File: config.mk
export PLATFORM = ihp-sg13g2
export DESIGN_NAME = bg_scroller
export DESIGN_NICKNAME = d
export VERILOG_FILES = /design/src/rtl/bg_scroller.sv
export SDC_FILE = /design/constraint.sdc
export NUM_CORES = 1
export LEC_CHECK = 0
export ABC_CLOCK_PERIOD_IN_PS = 1300
export BUFFER_PORTS_ARGS = -buffer_cell sg13g2_buf_4
export CAP_MARGIN = 20
export CELL_PAD_IN_SITES_DETAIL_PLACEMENT = 1
export CELL_PAD_IN_SITES_GLOBAL_PLACEMENT = 1
export CORE_MARGIN = 17
export CORE_UTILIZATION = 44
export CTS_CLUSTER_SIZE = 4
export DETAILED_ROUTE_END_ITERATION = 8
export GPL_TIMING_DRIVEN = 0
export PLACE_DENSITY = 0.86
export REMOVE_ABC_BUFFERS = 1
export SLEW_MARGIN = 20
export SYNTH_ARGS = -nofsm -noshare
export SYNTH_HDL_FRONTEND = slang
export SYNTH_SLANG_ARGS = --single-unit
File: constraint.sdc
create_clock -name clk -period 1.3 [get_ports clk]
set_input_delay 0 -clock clk [delete_from_list [all_inputs] [get_ports clk]]
set_output_delay 0 -clock clk [all_outputs]
set_load 0.03 [all_outputs]
File: src/rtl/bg_scroller.sv
// Multi-slot background-object scroller: objects spawn at the right edge, move left one
// step per qualifying game tick and despawn once they would cross the left edge.
module bg_scroller #(
  parameter int unsigned CONV    = 0,
  parameter int unsigned NUM_OBJ = 3,
  parameter int unsigned MIN_GAP = 4,
  localparam int unsigned POS_W  = 10 - CONV
) (
  input  logic                     clk,
  input  logic                     rst_n,
  input  logic                     game_tick,
  input  logic                     enable,
  input  logic                     clear,
  input  logic [1:0]               speed,
  input  logic [7:0]               rng,
  output logic [NUM_OBJ*POS_W-1:0] obj_pos,
  output logic [NUM_OBJ-1:0]       obj_active,
  output logic [NUM_OBJ*2-1:0]     obj_kind
);

  localparam logic [4:0] GapLo = 5'(MIN_GAP);
  localparam logic [4:0] GapHi = 5'(2 * MIN_GAP);

  logic [POS_W-1:0]   pos_q  [NUM_OBJ];
  logic [POS_W-1:0]   pos_d  [NUM_OBJ];
  logic [1:0]         kind_q [NUM_OBJ];
  logic [1:0]         kind_d [NUM_OBJ];
  logic [NUM_OBJ-1:0] active_q, active_d;
  logic [4:0]         gap_q, gap_d;
  logic [POS_W-1:0]   step;
  logic [POS_W-1:0]   spawn_pos;
  logic               spawned;

  always_comb begin
    pos_d     = pos_q;
    kind_d    = kind_q;
    active_d  = active_q;
    gap_d     = gap_q;
    spawned   = 1'b0;
    step      = POS_W'({1'b0, speed}) + POS_W'(1);
    spawn_pos = {{(5 - CONV){1'b1}}, rng[6:2]};

    if (clear) begin
      for (int unsigned i = 0; i < NUM_OBJ; i++) begin
        pos_d[i]  = '0;
        kind_d[i] = '0;
      end
      active_d = '0;
      gap_d    = GapLo;
    end else if (game_tick && enable) begin
      for (int unsigned i = 0; i < NUM_OBJ; i++) begin
        if (active_q[i]) begin
          if (pos_q[i] >= step) begin
            pos_d[i] = pos_q[i] - step;
          end else begin
            pos_d[i]    = '0;
            kind_d[i]   = '0;
            active_d[i] = 1'b0;
          end
        end
      end

      // Eligibility uses the pre-tick flags, so a slot despawning now cannot respawn now.
      if (gap_q != 5'd0) begin
        gap_d = gap_q - 5'd1;
      end else begin
        for (int unsigned i = 0; i < NUM_OBJ; i++) begin
          if (!active_q[i] && !spawned) begin
            spawned     = 1'b1;
            pos_d[i]    = spawn_pos;
            kind_d[i]   = rng[1:0];
            active_d[i] = 1'b1;
            gap_d       = rng[7] ? GapHi : GapLo;
          end
        end
      end
    end
  end

  always_ff @(posedge clk) begin
    if (!rst_n) begin
      for (int unsigned i = 0; i < NUM_OBJ; i++) begin
        pos_q[i]  <= '0;
        kind_q[i] <= '0;
      end
      active_q <= '0;
      gap_q    <= '0;
    end else begin
      pos_q    <= pos_d;
      kind_q   <= kind_d;
      active_q <= active_d;
      gap_q    <= gap_d;
    end
  end

  always_comb begin
    obj_pos  = '0;
    obj_kind = '0;
    for (int unsigned i = 0; i < NUM_OBJ; i++) begin
      obj_pos[i*POS_W +: POS_W] = pos_q[i];
      obj_kind[i*2 +: 2]        = kind_q[i];
    end
    obj_active = active_q;
  end

endmodule

# Word level (Yosys, flattened, before mapping)

Index checks and enable logic that the tools add are counted.

Word-level logic and storage cells: 77
Bits in latches: 0
Register bits: 44
Bits in writable memories: 0
Input bits: 15
Memories: 0
Memory bits (read-only): 0
Output and inout port bits: 39

Divide/modulo/power cells: 0
Equality and inequality tests: 2
Add/subtract/negate cells: 5
Multiplexer cells: 45
Shift-type cells: 0
Reductions and logical operators: 12
Multiply operators: 0
Order comparisons: 3
Bitwise logic cells: 1

Operators by type and width:

| cell                | count |
|---|---|
| $mux 10             | 9 |
| $ge 10x3->1         | 3 |
| $mux 30             | 1 |
| $sub 10x3->10       | 3 |
| $mux 5              | 4 |
| $mux 2              | 9 |
| $mux 1              | 17 |
| $mux 3              | 3 |
| $mux 6              | 1 |
| $ne 5x2->1 const B  | 1 |
| $reduce_bool 5->1   | 1 |
| $sub 5x1->5 const B | 1 |
| $logic_not 1->1     | 4 |
| $mux 4              | 1 |
| $ne 4x1->1 const B  | 1 |
| $reduce_and 2->1    | 2 |
| $add 2x1->3 const B | 1 |
| $logic_and 1x1->1   | 3 |
| $reduce_bool 2->1   | 1 |
| $reduce_or 2->1     | 1 |
| $not 1->1           | 1 |

# Longest topological paths before layout

Gate-level depths: netlist (run 1).

Depth in word-level cells: 16
Gate-level depth with buffers: 7
Depth with buffers taken out: 5

# Least setup slack after synthesis (run 1)

Ideal clock, no wire load.

Path type: flip-flop to flip-flop
From: register active_q[0] (netlist: obj_active[0])
To: register pos_q, in the netlist obj_pos[6]
Clock period less this slack: 1.155 ns
Setup time: 0.119 ns
Arrival: 1.037 ns
Required time: 1.181 ns
Slack: 0.145 ns
Buffers on the path: 1
Cell stages (with the launch flop): 7
Cells stage by stage: dfrbpq_1 > buf_1 > nand2b_1 > nor3_1 > nand4_1 > o21ai_1 > and3_1

Cells in the longest elaborated chain, start to end: 3

Ends and longest elaborated chain:

| item                     | RTL line | RTL |
|---|---|---|
| start: declaration       | 28       | `logic [NUM_OBJ-1:0] active_q, active_d;` |
| start signal: assignment | 91       | `active_q <= active_d;` |
| $mux 10                  | 52       | `if (active_q[i]) begin` |
| $mux 10                  | 68       | `if (!active_q[i] && !spawned) begin` |
| $mux 30 (*)              | 64       | `if (gap_q != 5'd0) begin` |
| end signal: assignment   | 89       | `pos_q <= pos_d;` |
| end: declaration         | 24       | `logic [POS_W-1:0] pos_q [NUM_OBJ];` |

Every way passes the cells marked *; elsewhere a longest branch is shown, timed or not.
A chain may end at the register's enable or synchronous reset.

# Worst setup path in the final report (run 1)

From: register gap_q[3]
To: register pos_q, in the netlist obj_pos[9]

Cells in the longest elaborated chain, start to end: 2

Ends and longest elaborated chain:

| item                     | RTL line | RTL |
|---|---|---|
| start: declaration       | 29       | `logic [4:0] gap_q, gap_d;` |
| start signal: assignment | 92       | `gap_q <= gap_d;` |
| $reduce_bool 5->1        | 64       |  |
| $mux 30                  | 64       |  |

No other way between the ends.

==> impl_metrics.csv, run 1 <==
group,metric,value,unit
timing,slew_headroom,0.896,
setup_path,critPathMaxFanout,8,
setup_path,slowest_stage,"or4_1",
final_layout,syn_to_final_growth,32.8,%
worst_hold_path,hold_path.startpoint,"rng[4]",
cts,clk_latency,0.23,ns
setup_path,crit_type,"reg -> reg",
die,initial_utilization,0.454,
place,io_buffer_count,53,
route,vias,3212,
yosys,yosysSeqAreaShare,0.415,
cts,cts_sinks,44,
place,place_ws,-0.110,ns
job,cap_violations,0,
cts,cts_htree_levels,3,
setup_path,critPathRequiredTime,1.38,ns
final_layout,regArea,0.00216,mm^2
final_layout,fillCellCount,818,
yosys,yosys-top-cells-area,"dfrbpq_1 42%, a21oi_1 7.5%, o21ai_1 5.6%",
timing,skew,0.00386,ns
grt,grt_max_degree,9,
worst_hold_path,holdCritPathClass,"in -> reg",
timing,worstMarginPinSlew,0.261,ns
place,gp_congestion,0.474,
power,p_per_area,399,mW/mm^2
cts,cts_tree,"built",
final_layout,drive_above_1_share,0.190,
yosys,synthFlopType,"dfrbpq_1",
cts,cts_made_buffers,9,
place,dp_cells,467,
final_layout,final_nets,523,
setup_path,start_kind,"register",
die,dieArea,0.0203,mm^2
grt,first_global_vias,3237,
yosys,syn_area,0.00519,mm^2
timing,setup_tns,0,ns
route,wl_per_cell,28.1,um
cts,clockBufferDepth,2,
setup_path,crit_path_max_incr_delay,0.22,ns
die,die_y,143,um
yosys,ys_seq_elements,44,
setup_path,cpMostUsedCell,"buf_4",
setup_path,crit_buf_inv,2,
power,irDropWorstVdd,4160,uV
final_layout,multi_input_area,0.00281,mm^2
timing,hold_viol,0,
die,die_w,143,um
timing,fmax,0.780,GHz
power,leakagePower,264,nW
timing,setup_viol,0,
place,hpwl,10.7,mm
route,drt_iter0_markers,256,
timing,min_period_over_period,0.986,
final_layout,fin_cells,510,
yosys,synth_top_area_frac,0.415,
grt,grt_first_pass_wirelength,22.0,mm
yosys,synthCells,362,
yosys,synth.avg_cell_area,14.3,um^2
setup_path,reg2reg_to,"obj_pos[9]",
cts,path_clk_slew,0.05,ns
timing,setup_slack,0.0186,ns
worst_hold_path,hold_depth,3,
setup_path,critical-path-top-delay-family,"simple AND/OR/NAND/NOR gates",
yosys,synth_top_cell_by_area,"dfrbpq_1",
die,row_count,28,
yosys,yosys.cell_types.count,32,
power,power.total,0.00275,W
timing,whs,0.0362,ns
yosys,synth_warnings,1,
timing,slew_violations,0,
run_status,outcome,"finished clean",
route,drt_pre_antenna_iters,4,
setup_path,end_kind,"register",
setup_path,cp.depth,6,
timing,period_minus_slack,1.28,ns
final_layout,final_cell_mix,"66 x buf_4, 44 x tiehi, 42 x a21oi_1, 40 x dfrbpq_1, 39 x buf_1",
setup_path,cp.arrival,1.36,ns
route,drtAntennaViolNets,0,
die,io_pins,54,
setup_path,cp_cell_sequence,"or4_1 -> buf_4 -> nor4_2 -> buf_4 -> nor3_1 -> a221oi_1",
final_layout,final_common_cell,"buf_4",
route,drt_wl_total,14.3,mm
grt,antenna_found_initial,0,
route,vias_per_cell,6.30,
cts,cts-root-buf,"buf_4",
route,remaining_drc_errors,0,
die,tap_cells,0,
final_layout,antenna_cells,0,
worst_hold_path,whs_endpoint,"obj_pos[22]",
setup_path,r2r_cells,6,
setup_path,r2r_slack,0.02,ns
setup_path,r2r-start,"gap_q[3]",
die,core,0.0114,mm^2
timing,drv_fanout,0,
grt,grt_use_total,0.0960,
grt,overflow,0,
-- metal layers --
layer	GRT usage	wire length, um
Metal2	0.261	7670
Metal3	0.137	5850
Metal4	0.00183	777
Metal5	0	46
-- worst max path at each step --
stage | startpoint | endpoint | slack (ns)
finish | gap_q[3] | obj_pos[9] | 0.02
global route | gap_q[3] | obj_pos[9] | -0.04
CTS | obj_active[1] | obj_pos[23] | 0.006
detailed placement | obj_active[1] | obj_pos[14] | -0.11
global placement | enable | obj_pos[5] | -0.43
floorplan | obj_active[0] | obj_pos[6] | 0.11
-- layout make-up --
type | instances | share of cell area
multi-input combinational | 277 | 0.407
inverter | 20 | 0.0160
clock buffer | 9 | 0.0189
timing repair buffer | 112 | 0.195
tie | 44 | 0.0463
clock inverter | 4 | 0.00316
sequential | 44 | 0.314
-- per-stage QoR --
stage          cell area, um^2  utilization
2_1_floorplan             5340            -
3_3_place_gp              6110        0.534
3_5_place_dp              6320        0.553
4_1_cts                   6690        0.585
5_1_grt                   6900        0.603
6_report                  6900        0.603
-- state kept, by name (all words and copies together), names as in the netlist --
| register | count |
|---|---|
| obj_kind | 6 |
| gap_q | 5 |
| obj_active | 3 |
| obj_pos | 30 |
-- kinds of logic (layout without fill, tap and decap cells) --
logic type,after synthesis,after routing,share of synthesized area
compound gates,101,101,0.197
other cells,1,44,0.00140
xor+xnor,5,5,0.0140
mux,2,2,0.00699
flops,44,44,0.415
buf+inv,40,145,0.0535
simple gates,169,169,0.312
-- synth_stat cells, types with 8 or more instances --
library cell,number
nand3_1,30
nor2b_1,12
nor2_1,31
a21oi_1,43
buf_1,18
o21ai_1,32
nand2_1,19
dfrbpq_1,44
a22oi_1,8
a221oi_1,13
nand2b_1,10
inv_1,20
nor3_1,19
nand4_1,8
-- worst register-to-register path: cells and delay by family, from the launching register on --
family                 cells  stage delay [ns]
buffers and inverters      2             0.28
flip-flops                 1             0.21
AO/OA/AOI/OAI              1             0.17
AND/OR/NAND/NOR            3             0.47
-- report_power, final --
group | switching, W | internal [W]
Sequential | 0.0000148 | 0.00185
Combinational | 0.000175 | 0.000121
Clock | 0.000330 | 0.000264
Total | 0.000520 | 0.00223
-- repair_timing --
action | CTS | global route
setup buffers | 7 | 17
hold endpoints to repair | 12 | 0
resized for setup | 4 | 19
hold buffers | 8 | 0
setup endpoints to repair | 15 | 38
pin swaps | 6 | 12
Note: power is estimated with default switching activity, not from simulation.
==> run 2, diff against run 1 <==
- CORE_MARGIN: 17 -> 25
==> run 2 against run 1 <==
Maximum frequency increased by 2.0%. Worst setup slack better by 0.025 ns. Total power is 0.25% lower. Clock-buffer cell count is the same. Die area up 24%. Combinational power down 2%. Critical endpoint is now obj_pos[18]. Largest power group unchanged.
==> impl_metrics.csv, run 2 (synthesis results as in run 1) <==
group,metric,value,unit
run_status,outcome,"finished clean",
power,irDropWorstVdd,4840,uV
timing,drv_fanout,0,
place,gp_congestion,0.491,
setup_path,cp.depth,5,
job,cap_violations,0,
timing,min_period_over_period,0.967,
grt,first_global_vias,3147,
final_layout,final_cell_mix,"67 x buf_4, 44 x tiehi, 42 x a21oi_1, 41 x dfrbpq_1, 39 x buf_1",
final_layout,final_cell_area,0.00689,mm^2
worst_hold_path,hold_depth,4,
final_layout,fin_util,0.603,
setup_path,reg2reg_to,"obj_pos[18]",
timing,worstMarginPinSlew,0.248,ns
route,drt_wl_total,15.0,mm
timing,fmax,0.796,GHz
cts,cts_htree_levels,3,
cts,cts-root-buf,"buf_4",
timing,setup_viol,0,
route,drt_iter0_markers,270,
place,io_buffer_count,53,
final_layout,largest_reg_flops,30,
worst_hold_path,holdCritPathClass,"in -> reg",
timing,slew_headroom,0.901,
route,vias_per_cell,6.48,
setup_path,crit_type,"reg -> reg",
die,die_y,159,um
grt,grt_use_total,0.0762,
die,initial_utilization,0.454,
setup_path,critical-path-top-delay-family,"simple AND/OR/NAND/NOR gates",
cts,path_clk_slew,0.05,ns
die,row_count,28,
route,drtAntennaViolNets,0,
final_layout,drive_above_1_share,0.188,
power,leakagePower,263,nW
setup_path,r2r_cells,5,
cts,cts_sinks,44,
setup_path,r2r-start,"obj_pos[13]",
cts,clockBufferDepth,2,
grt,antenna_found_initial,0,
die,core,0.0114,mm^2
setup_path,end_kind,"register",
setup_path,cp.arrival,1.37,ns
route,wl_per_cell,29.4,um
setup_path,crit_path_max_incr_delay,0.31,ns
worst_hold_path,hold_path.startpoint,"rst_n",
final_layout,syn_to_final_growth,32.7,%
place,hpwl,10.9,mm
place,dp_cells,467,
grt,overflow,0,
grt,grt_max_degree,9,
final_layout,fin_cells,511,
timing,hold_viol,0,
die,tap_cells,0,
setup_path,r2r_slack,0.04,ns
timing,period_minus_slack,1.26,ns
final_layout,antenna_cells,0,
die,io_pins,54,
setup_path,crit_buf_inv,1,
setup_path,slowest_stage,"or4_1",
die,die_w,159,um
timing,slew_violations,0,
setup_path,start_kind,"register",
final_layout,final_common_cell,"buf_4",
route,remaining_drc_errors,0,
worst_hold_path,whs_endpoint,"obj_pos[18]",
cts,cts_tree,"built",
grt,grt_first_pass_wirelength,22.3,mm
power,p_per_area,399,mW/mm^2
place,post_dp_cell_area,0.00632,mm^2
timing,setup_slack,0.0432,ns
route,drt_pre_antenna_iters,4,
timing,skew,0.00310,ns
route,vias,3311,
cts,clk_latency,0.23,ns
setup_path,critPathMaxFanout,6,
place,place_ws,-0.191,ns
cts,cts_made_buffers,9,
setup_path,critPathRequiredTime,1.41,ns
final_layout,final_nets,524,
setup_path,cp_cell_sequence,"or4_1 -> nor3_2 -> buf_1 -> nand4_1 -> a21oi_1",
timing,setup_tns,0,ns
die,dieArea,0.0252,mm^2
-- run 2: changes by cell type in the layout (fill, tap and decap cells not counted), moves of 2 or more --
cell     before  now
buf_8         2    0
nand2_1      18   16
nand2_2       1    3
nor2b_1       9   11
nor2b_2       3    1
-- run 2: per-layer routing --
layer | global-route usage | part of all wire | vias to the layer above | wire [um]
Metal1 | - | - | 1607 | -
Metal2 | 0.200 | 0.52 | 1532 | 7770
Metal3 | 0.114 | 0.41 | 164 | 6100
Metal4 | 0.00105 | 0.068 | 8 | 1010
Metal5 | 0 | 0.0073 | - | 110
-- run 2: worst max path at each step --
stage / startpoint / endpoint
after floorplan: obj_active[0] / obj_pos[6]
after global placement: enable / obj_pos[1]
after detailed placement: obj_active[0] / obj_pos[14]
after CTS: obj_pos[5] / obj_pos[0]
after global routing: obj_pos[13] / obj_pos[17]
final: obj_pos[13] / obj_pos[18]
-- run 2: layout make-up --
| type | count | area, um^2 |
|---|---|---|
| Clock inverter | 4 | 21.8 |
| Sequential cell | 44 | 2160 |
| Timing Repair Buffer | 113 | 1340 |
| Multi-Input combinational cell | 277 | 2810 |
| Inverter | 20 | 109 |
| Clock buffer | 9 | 131 |
| Fill cell | 822 | 4540 |
| Tie cell | 44 | 319 |
-- run 2: tightest hold or removal path, cell delays in order --
cell,delay [ns]
buf_4,0.06
nand2b_1,0.04
buf_1,0.12
a21oi_1,0.05
-- run 2: what timing repair did --
item	CTS	global route
cloned	0	0
pin swaps	4	8
hold endpoints to repair	11	2
setup buffers	8	14
hold buffers	8	1
gates resized for setup	7	14
setup endpoints to repair	26	38
-- run 2: report_power, final --
part | total (W) | switching (W) | internal, W
clock network | 0.000592 | 0.000328 | 0.000264
logic | 0.000292 | 0.000176 | 0.000116
registers | 0.00186 | 0.0000152 | 0.00185
total | 0.00275 | 0.000519 | 0.00223
-- run 2: through the flow --
stage / total power [W] / hold WS (ns)
after global placement: 0.00211 / 0.162
after global routing: 0.00285 / 0.0635
after detailed placement: 0.00214 / 0.166
after floorplan: 0.00202 / 0.0901
after CTS: 0.00274 / 0.00247
final: 0.00275 / 0.0714
==> run 3, diff against run 2 <==
- CORE_UTILIZATION: 44 -> 35
- PLACE_DENSITY: 0.86 -> 0.72
==> run 3 against run 2 <==
Sequential power about the same. Largest cell class unchanged. Global-route usage is 0.87 points lower. Final cell count is 1.8% lower. Clock power up 1%.
==> impl_metrics.csv, run 3 (synthesis results as in run 1) <==
group,metric,value,unit
place,post_dp_cell_area,0.00631,mm^2
timing,setup_slack,0.0713,ns
timing,grt_setup_unrepaired,"yes",
run_status,outcome,"finished clean",
cts,cts_htree_levels,3,
power,p_per_area,403,mW/mm^2
power,p_seq_frac,0.676,
timing,drv_fanout,0,
place,place_ws,-0.114,ns
final_layout,antenna_cells,0,
grt,grt_max_degree,9,
setup_path,end_kind,"register",
die,core,0.0142,mm^2
setup_path,cp_cell_sequence,"or4_1 -> buf_4 -> nor3_2 -> a22oi_1 -> o21ai_1 -> and4_1",
cts,path_clk_slew,0.05,ns
die,tap_cells,0,
setup_path,slowest_stage,"dfrbpq_2",
cts,cts_tree,"built",
cts,cts_sinks,44,
timing,whs,0.0505,ns
timing,hold_viol,0,
grt,first_global_vias,3168,
die,initial_utilization,0.366,
route,drt_pre_antenna_iters,4,
place,io_buffer_count,53,
job,cap_violations,0,
setup_path,crit_path_max_incr_delay,0.21,ns
power,p_sw,0.000524,W
setup_path,crit_type,"reg -> reg",
power,irDropWorstVdd,4880,uV
power,p_sw_frac,0.190,
timing,fmax,0.814,GHz
grt,antenna_found_initial,0,
timing,worstMarginPinSlew,0.291,ns
final_layout,fillCellCount,1035,
place,gp_congestion,0.511,
power,combPwrFrac,0.106,
setup_path,critical-path-top-delay-family,"simple AND/OR/NAND/NOR gates",
timing,setup_viol,0,
grt,grt_use_total,0.0675,
die,io_pins,54,
route,drtAntennaViolNets,0,
cts,clockBufferDepth,2,
final_layout,final_common_cell,"buf_4",
final_layout,largest_reg_flops,30,
final_layout,final_nets,515,
final_layout,final_cell_mix,"65 x buf_4, 44 x tiehi, 43 x dfrbpq_1, 42 x a21oi_1, 33 x buf_1",
setup_path,cp.arrival,1.35,ns
timing,min_period_over_period,0.945,
die,row_count,31,
timing,period_minus_slack,1.23,ns
cts,cts-root-buf,"buf_4",
timing,setup_tns,0,ns
route,vias_per_cell,6.12,
timing,skew,0.00474,ns
timing,slew_violations,0,
setup_path,crit_buf_inv,1,
power,clkPwrFrac,0.218,
cts,cts_made_buffers,9,
setup_path,start_kind,"register",
power,p_int,0.00223,W
grt,grt_first_pass_wirelength,22.2,mm
setup_path,critPathMaxFanout,7,
route,wl_per_cell,28.5,um
die,dieArea,0.0295,mm^2
route,remaining_drc_errors,0,
final_layout,drive_above_1_share,0.183,
final_layout,final_cell_area,0.00682,mm^2
power,leakagePower,444,nW
final_layout,syn_to_final_growth,31.4,%
setup_path,critPathRequiredTime,1.42,ns
route,vias,3070,
timing,slew_headroom,0.884,
die,die_w,172,um
route,drt_wl_total,14.3,mm
place,hpwl,11.0,mm
die,die_y,172,um
cts,clk_latency,0.24,ns
power,power.total,0.00275,W
worst_hold_path,holdCritPathClass,"in -> reg",
grt,overflow,0,
route,drt_iter0_markers,160,
run 3: cell types whose count changed in the layout (fill, tap and decap cells not counted), sizes merged:
cell / previous run / this run
buf: 113 / 104
run 3: through the flow:
step	utilization	instances
CTS	0.471	493
floorplan	-	385
global route	0.481	502
detailed placement	0.445	466
finish	0.481	502
global placement	0.431	438
run 3: power groups by stage:
stage	Combinational [W]	Clock, W	Sequential [W]
after CTS	0.000275	0.000618	0.00186
after global routing	0.000322	0.000683	0.00186
after floorplan	0.000125	0	0.00190
final	0.000292	0.000600	0.00186
after global placement	0.000229	0	0.00189
after detailed placement	0.000251	0	0.00189
run 3: worst paths after layout:
path,startpoint,endpoint,slack [ns],cells past startpoint
worst max register to register,gap_q[2],obj_pos[4],0.07,6
worst max-delay path,gap_q[2],obj_pos[4],0.07,6
worst min register to register,obj_pos[10],obj_pos[10],0.30,2
worst min-delay path,speed[0],obj_pos[10],0.05,4
run 3: area by class of cell:
class / count / area, um^2 / share of cell area
sequential: 44 / 2160 / 0.316
inverter: 20 / 111 / 0.0162
multi-input combinational: 277 / 2820 / 0.413
clock inverter: 4 / 21.8 / 0.00319
clock buffer: 9 / 131 / 0.0191
timing repair buffer: 104 / 1270 / 0.186
tie: 44 / 319 / 0.0468
run 3: worst register-to-register path, stage delays in order (launching register included):
cell and delay, ns:
dfrbpq_2 0.21, or4_1 0.21, buf_4 0.11, nor3_2 0.20, a22oi_1 0.11, o21ai_1 0.12, and4_1 0.17
run 3: metal layers:
metal / part of all wire / global-route usage / wire length [um]
Metal3: 0.43 / 0.103 / 6160
Metal4: 0.025 / 0.000619 / 355
Metal5: 0 / 0 / 0
Metal2: 0.54 / 0.174 / 7790
run 3: repair_timing:
item	CTS	global route
hold buffers	9	0
endpoints found under the hold margin	13	0
gates resized for setup	1	16
setup buffers	5	9
pin swaps	3	9
setup endpoints to repair	14	38
